<file path="src/rtl/note_pkg.sv">
// rtl/note_pkg.sv - shared types and constants for the note code player
package note_pkg;

  typedef enum logic [1:0] {IDLE, PLAY, GAP} state_t;

  localparam int VOL_BIT   = 2;
  localparam int PITCH_MSB = 1;

  localparam int HP0_DEF = 95420;
  localparam int HP1_DEF = 75758;
  localparam int HP2_DEF = 63776;
  localparam int HP3_DEF = 47801;

  function automatic int max_int(input int a, input int b);
    return (a > b) ? a : b;
  endfunction

endpackage

</file>
<file path="src/rtl/frame_tick_gen.sv">
// rtl/frame_tick_gen.sv - reloading down-counter giving a one-cycle tick every TICK_DIV cycles
module frame_tick_gen #(
  parameter int TICK_DIV = 833333
) (
  input  logic clk,
  input  logic reset_n,
  input  logic clear,
  output logic tick
);

  localparam int W = $clog2(TICK_DIV + 1);

  logic [W-1:0] cnt;

  // clear parks the counter at the top so the first tick lands TICK_DIV cycles later
  always_ff @(posedge clk or negedge reset_n) begin
    if (!reset_n) begin
      cnt <= '0;
    end else if (clear || (cnt == '0)) begin
      cnt <= W'(TICK_DIV - 1);
    end else begin
      cnt <= cnt - 1'b1;
    end
  end

  assign tick = !clear && (cnt == '0);

endmodule

</file>
<file path="src/rtl/note_code_player.sv">
// rtl/note_code_player.sv - accepts a {volume, pitch} code and plays it as a square-wave note plus gap
module note_code_player
  import note_pkg::*;
#(
  parameter int TICK_DIV   = 833333,
  parameter int NOTE_TICKS = 15,
  parameter int GAP_TICKS  = 3,
  parameter int HP0        = HP0_DEF,
  parameter int HP1        = HP1_DEF,
  parameter int HP2        = HP2_DEF,
  parameter int HP3        = HP3_DEF,
  parameter int AMP_LO     = 16,
  parameter int AMP_HI     = 96
) (
  input  logic       clk,
  input  logic       reset_n,
  input  logic       in_valid,
  input  logic [2:0] in_code,
  output logic       in_ready,
  output logic       audio_out,
  output logic [7:0] sample,
  output logic       busy,
  output logic       done
);

  localparam int HP_MAX = max_int(max_int(HP0, HP1), max_int(HP2, HP3));
  localparam int TONE_W = $clog2(HP_MAX + 1);
  localparam int TCNT_W = $clog2(max_int(NOTE_TICKS, GAP_TICKS) + 1);

  if (NOTE_TICKS < 1) begin : g_bad_note_ticks
    $error("NOTE_TICKS must be at least 1");
  end
  if ((AMP_LO > 127) || (AMP_HI > 127)) begin : g_bad_amp
    $error("AMP_LO and AMP_HI must not exceed 127");
  end

  state_t              state, state_nxt;
  logic [2:0]          code;
  logic [TONE_W-1:0]   tone_cnt, half_period;
  logic [TCNT_W-1:0]   tick_cnt;
  logic                phase, done_r, tick, last_tick, accept;
  logic [7:0]          amp;

  frame_tick_gen #(.TICK_DIV(TICK_DIV)) u_frame_tick (
    .clk     (clk),
    .reset_n (reset_n),
    .clear   (state == IDLE),
    .tick    (tick)
  );

  assign accept = in_valid && (state == IDLE);

  always_comb begin
    half_period = TONE_W'(HP0);
    case (code[PITCH_MSB:0])
      2'd1:    half_period = TONE_W'(HP1);
      2'd2:    half_period = TONE_W'(HP2);
      2'd3:    half_period = TONE_W'(HP3);
      default: half_period = TONE_W'(HP0);
    endcase
  end

  always_comb begin
    state_nxt = state;
    last_tick = 1'b0;
    case (state)
      IDLE: if (in_valid) state_nxt = PLAY;
      PLAY: if (tick && (tick_cnt == TCNT_W'(NOTE_TICKS - 1))) begin
        last_tick = 1'b1;
        state_nxt = (GAP_TICKS > 0) ? GAP : IDLE;
      end
      GAP: if (tick && (tick_cnt == TCNT_W'(GAP_TICKS - 1))) begin
        last_tick = 1'b1;
        state_nxt = IDLE;
      end
      default: state_nxt = IDLE;
    endcase
  end

  always_ff @(posedge clk or negedge reset_n) begin
    if (!reset_n) begin
      state    <= IDLE;
      code     <= '0;
      tone_cnt <= '0;
      tick_cnt <= '0;
      phase    <= 1'b0;
      done_r   <= 1'b0;
    end else begin
      state  <= state_nxt;
      done_r <= (state != IDLE) && (state_nxt == IDLE);
      if (accept) begin
        code     <= in_code;
        tone_cnt <= '0;
        tick_cnt <= '0;
        phase    <= 1'b1;
      end else begin
        if (state == PLAY) begin
          if (tone_cnt == half_period - 1'b1) begin
            tone_cnt <= '0;
            phase    <= ~phase;
          end else begin
            tone_cnt <= tone_cnt + 1'b1;
          end
        end
        // tick count restarts at each phase boundary so GAP counts from zero
        if (tick) tick_cnt <= last_tick ? '0 : tick_cnt + 1'b1;
      end
    end
  end

  assign amp       = code[VOL_BIT] ? 8'(AMP_HI) : 8'(AMP_LO);
  assign in_ready  = (state == IDLE);
  assign busy      = (state != IDLE);
  assign done      = done_r;
  assign audio_out = (state == PLAY) && phase;
  assign sample    = (state != PLAY) ? 8'd0 : (phase ? amp : (~amp + 8'd1));

endmodule

</file>
<file path="config.mk">
export PLATFORM = ihp-sg13g2
export DESIGN_NAME = note_code_player
export DESIGN_NICKNAME = d
export VERILOG_FILES = /design/src/rtl/note_pkg.sv /design/src/rtl/frame_tick_gen.sv /design/src/rtl/note_code_player.sv
export SDC_FILE = /design/constraint.sdc
export NUM_CORES = 1
export LEC_CHECK = 0
export BUFFER_PORTS_ARGS = -buffer_cell sg13g2_buf_2
export CAP_MARGIN = 15
export CELL_PAD_IN_SITES_DETAIL_PLACEMENT = 0
export CELL_PAD_IN_SITES_GLOBAL_PLACEMENT = 1
export CORE_ASPECT_RATIO = 0.6
export CORE_MARGIN = 24
export CORE_UTILIZATION = 48
export DETAILED_ROUTE_END_ITERATION = 10
export PLACE_DENSITY = 0.83
export SKIP_LAST_GASP = 1
export SLEW_MARGIN = 0
export SYNTH_ARGS = -nofsm -noshare
export SYNTH_HDL_FRONTEND = slang
export SYNTH_SLANG_ARGS = --single-unit
</file>
<file path="constraint.sdc">
create_clock -name clk -period 1.7 [get_ports clk]
set_input_delay 0.085 -clock clk [delete_from_list [all_inputs] [get_ports clk]]
set_output_delay 0.085 -clock clk [all_outputs]
set_load 0.03 [all_outputs]
</file>
==> run metrics <==
sequential share of the synthesized area=51.5%; synthesized cell area=4570 um2; hold_buf cts=0; CTS sink cnt=48; CP max FO=6; Via density=6.39; Ports=18; Hold Startpoint=in_code[0]; Syn Inst Count=276; Die Area=21500 um2; setup_tns=0 ns; startpoint types=flip-flop; Fill cells=511; Cell variety after synth=30; # Max-Cap Violations=0; largest family of logic cells by synthesized area=simple AND/OR/NAND/NOR gates; Total Wirelength=7.84 mm; status=finished clean; Synth Register Bits=48; mux contribution to synthesized area=1.99%; Diodes inserted=0; largest net degree at the start of global routing=9; first-pass GRT wire length=12.8 mm; Fmax=0.648 GHz; Power Total=2.64 mW; warnings from Yosys=1; total power divided by cell area=538 nW/um2; leak pwr=276 nW; final instance area=4910 um2; final count of pins violating max slew=0; worst endpoint data arrival time=1.67 ns; Yosys top cell area share=51.5%; Final ANT Viol Nets=0; post-synthesis compound-gate area fraction=7.63%; row count=19; most frequent cell after synthesis=dfrbpq_1; clock skew=0.00888 ns; FF-to-FF Start=u_frame_tick.cnt[1]; Non-Filler Instances=313; Placed Cells=301; xor and xnor area share after synthesis=7.00%; Total GRT Usage=5.08%; total gr overflow=0; Die W=174 um; Hold Crit Endpoint=code[0]; Area contributors post-synth=dfrbpq_1, nor2_1, nand2_1; setup violators final=0; H-tree lvl count=3; Clk pin slew, worst setup/hold paths=0.05 ns; Top FF cell, synth=dfrbpq_1; # Taps=0; synth cell count leaders=dfrbpq_1, nor2_1, nand2_1; r2r setup slk=0.16 ns; clk root buf=buf_4; Synth Area per Inst=16.5 um2; RSZ-0062 raised after global routing=false; clock buffer depth=2; CTS tree=done; gpl congestion=0.507; CP Class=flip-flop to flip-flop; HPWL Detailed=6.05 mm; Clk Latency, worst-skew pair=0.24 ns; Rel. slew slack=85.3%; vias in the first global route=2150; Final Hold Fails=0; vias=1999; Least-Margin Pin Slew=0.369 ns; WHS Path Cells=2; initial core utilization=50.5%; Crit Reg-Reg Endpoint=state[1]; largest area contributor in the netlist=dfrbpq_1; initial antenna violation count=0; Peak VDD IR=10.7 mV; WP data required=1.83 ns; Port Buffer Count=13; chip height=124 um; nature of the critical path endpoint=flip-flop; HP Class=primary input to flip-flop; Core Footprint=9030 um2; Placement Cell Area=4760 um2; simple-gate portion of the synthesized area=28.3%; CTS Buf Count=9; initial DRC count=107; Routed WL per cell=25.0 um; first-pass iteration count of the detailed router=4; Tmin final=1.54 ns; R2R cell count=6; pins over their fanout limit=0; ratio of cells with drive above 1 in the final layout=7.99%; # nets final=321; DRC=0; Layout area overhead=7.55%; final worst-path cycle share=90.8%
-- layout make-up --
class                      count  area, um2  area share (%)
timing repair buffer          38        301            6.13
clock buffer                   9        131            2.66
sequential                    48       2350            47.9
inverter                       9       49.0           0.998
multi-input combinational    205       2050            41.7
tie                            4       29.0           0.591
-- report_power, final --
| part | internal (mW) | switching (mW) |
|---|---|---|
| Sequential | 1.76 | 0.134 |
| Clock | 0.195 | 0.238 |
| Combinational | 0.156 | 0.159 |
-- metrics by stage --
step	hold slack [ns]	worst slack, ns	utilization, %
2_1_floorplan	0.182	0.253	-
3_5_place_dp	0.275	0.126	52.7
3_3_place_gp	0.269	0.168	52.7
6_report	0.0426	0.156	54.4
4_1_cts	0.0243	0.114	54.1
5_1_grt	0.0254	0.0611	54.4
-- routing by layer --
layer | GRT usage, % | vias to the layer above | wire (um)
Metal2 | 9.94 | 942 | 3470
Metal5 | 0 | - | 0
Metal1 | - | 1047 | -
Metal4 | 0 | 0 | 40
Metal3 | 10.3 | 10 | 4320
-- cell families (layout without fill, tap and decap cells) --
kind of cell,Yosys count,after routing
muxes,5,5
xor gates and xnor gates,22,22
other,1,4
DFF,48,48
buffers and inverters,22,56
AOI/OAI and AO/OA,35,35
and+or+nand+nor,143,143
-- state kept, by name, indices dropped and copies added (netlist names) --
signal and cells:
tick_cnt 4, done 1, code 3, u_frame_tick.cnt 20, state 2, tone_cnt 17, phase 1
-- repair_timing --
item	4_1_cts	5_1_grt
setup buffers	0	3
setup endpoints to repair	0	12
resized for setup	0	0
-- placed cells by master (no fill, tap or decap), types with 10 or more instances in the layout --
cell type / synthesis / layout
dfrbpq_1: 48 / 48
nor2_1: 34 / 34
nand2_1: 32 / 32
buf_1: 11 / 24
o21ai_1: 15 / 15
buf_2: 0 / 14
nand3_1: 13 / 13
xor2_1: 13 / 13
a21oi_1: 11 / 11
nor2b_1: 10 / 10
-- how the worst max path moves through the flow --
stage,depth (start not counted),endpoint,from
floorplan,8,tick_cnt[1],u_frame_tick.cnt[1]
global placement,8,tone_cnt[1],tone_cnt[0]
detailed placement,8,tone_cnt[10],tone_cnt[0]
CTS,8,tone_cnt[10],tone_cnt[0]
global route,6,state[1],u_frame_tick.cnt[0]
finish,6,state[1],u_frame_tick.cnt[1]
-- critical path, cell delays in order, from the launching register on --
cell and delay, ns:
dfrbpq_1 0.19, or4_1 0.26, or3_1 0.19, or4_1 0.30
nor4_2 0.24, a21o_1 0.17, a21o_1 0.10
Note: power is estimated with default switching activity, not from simulation.
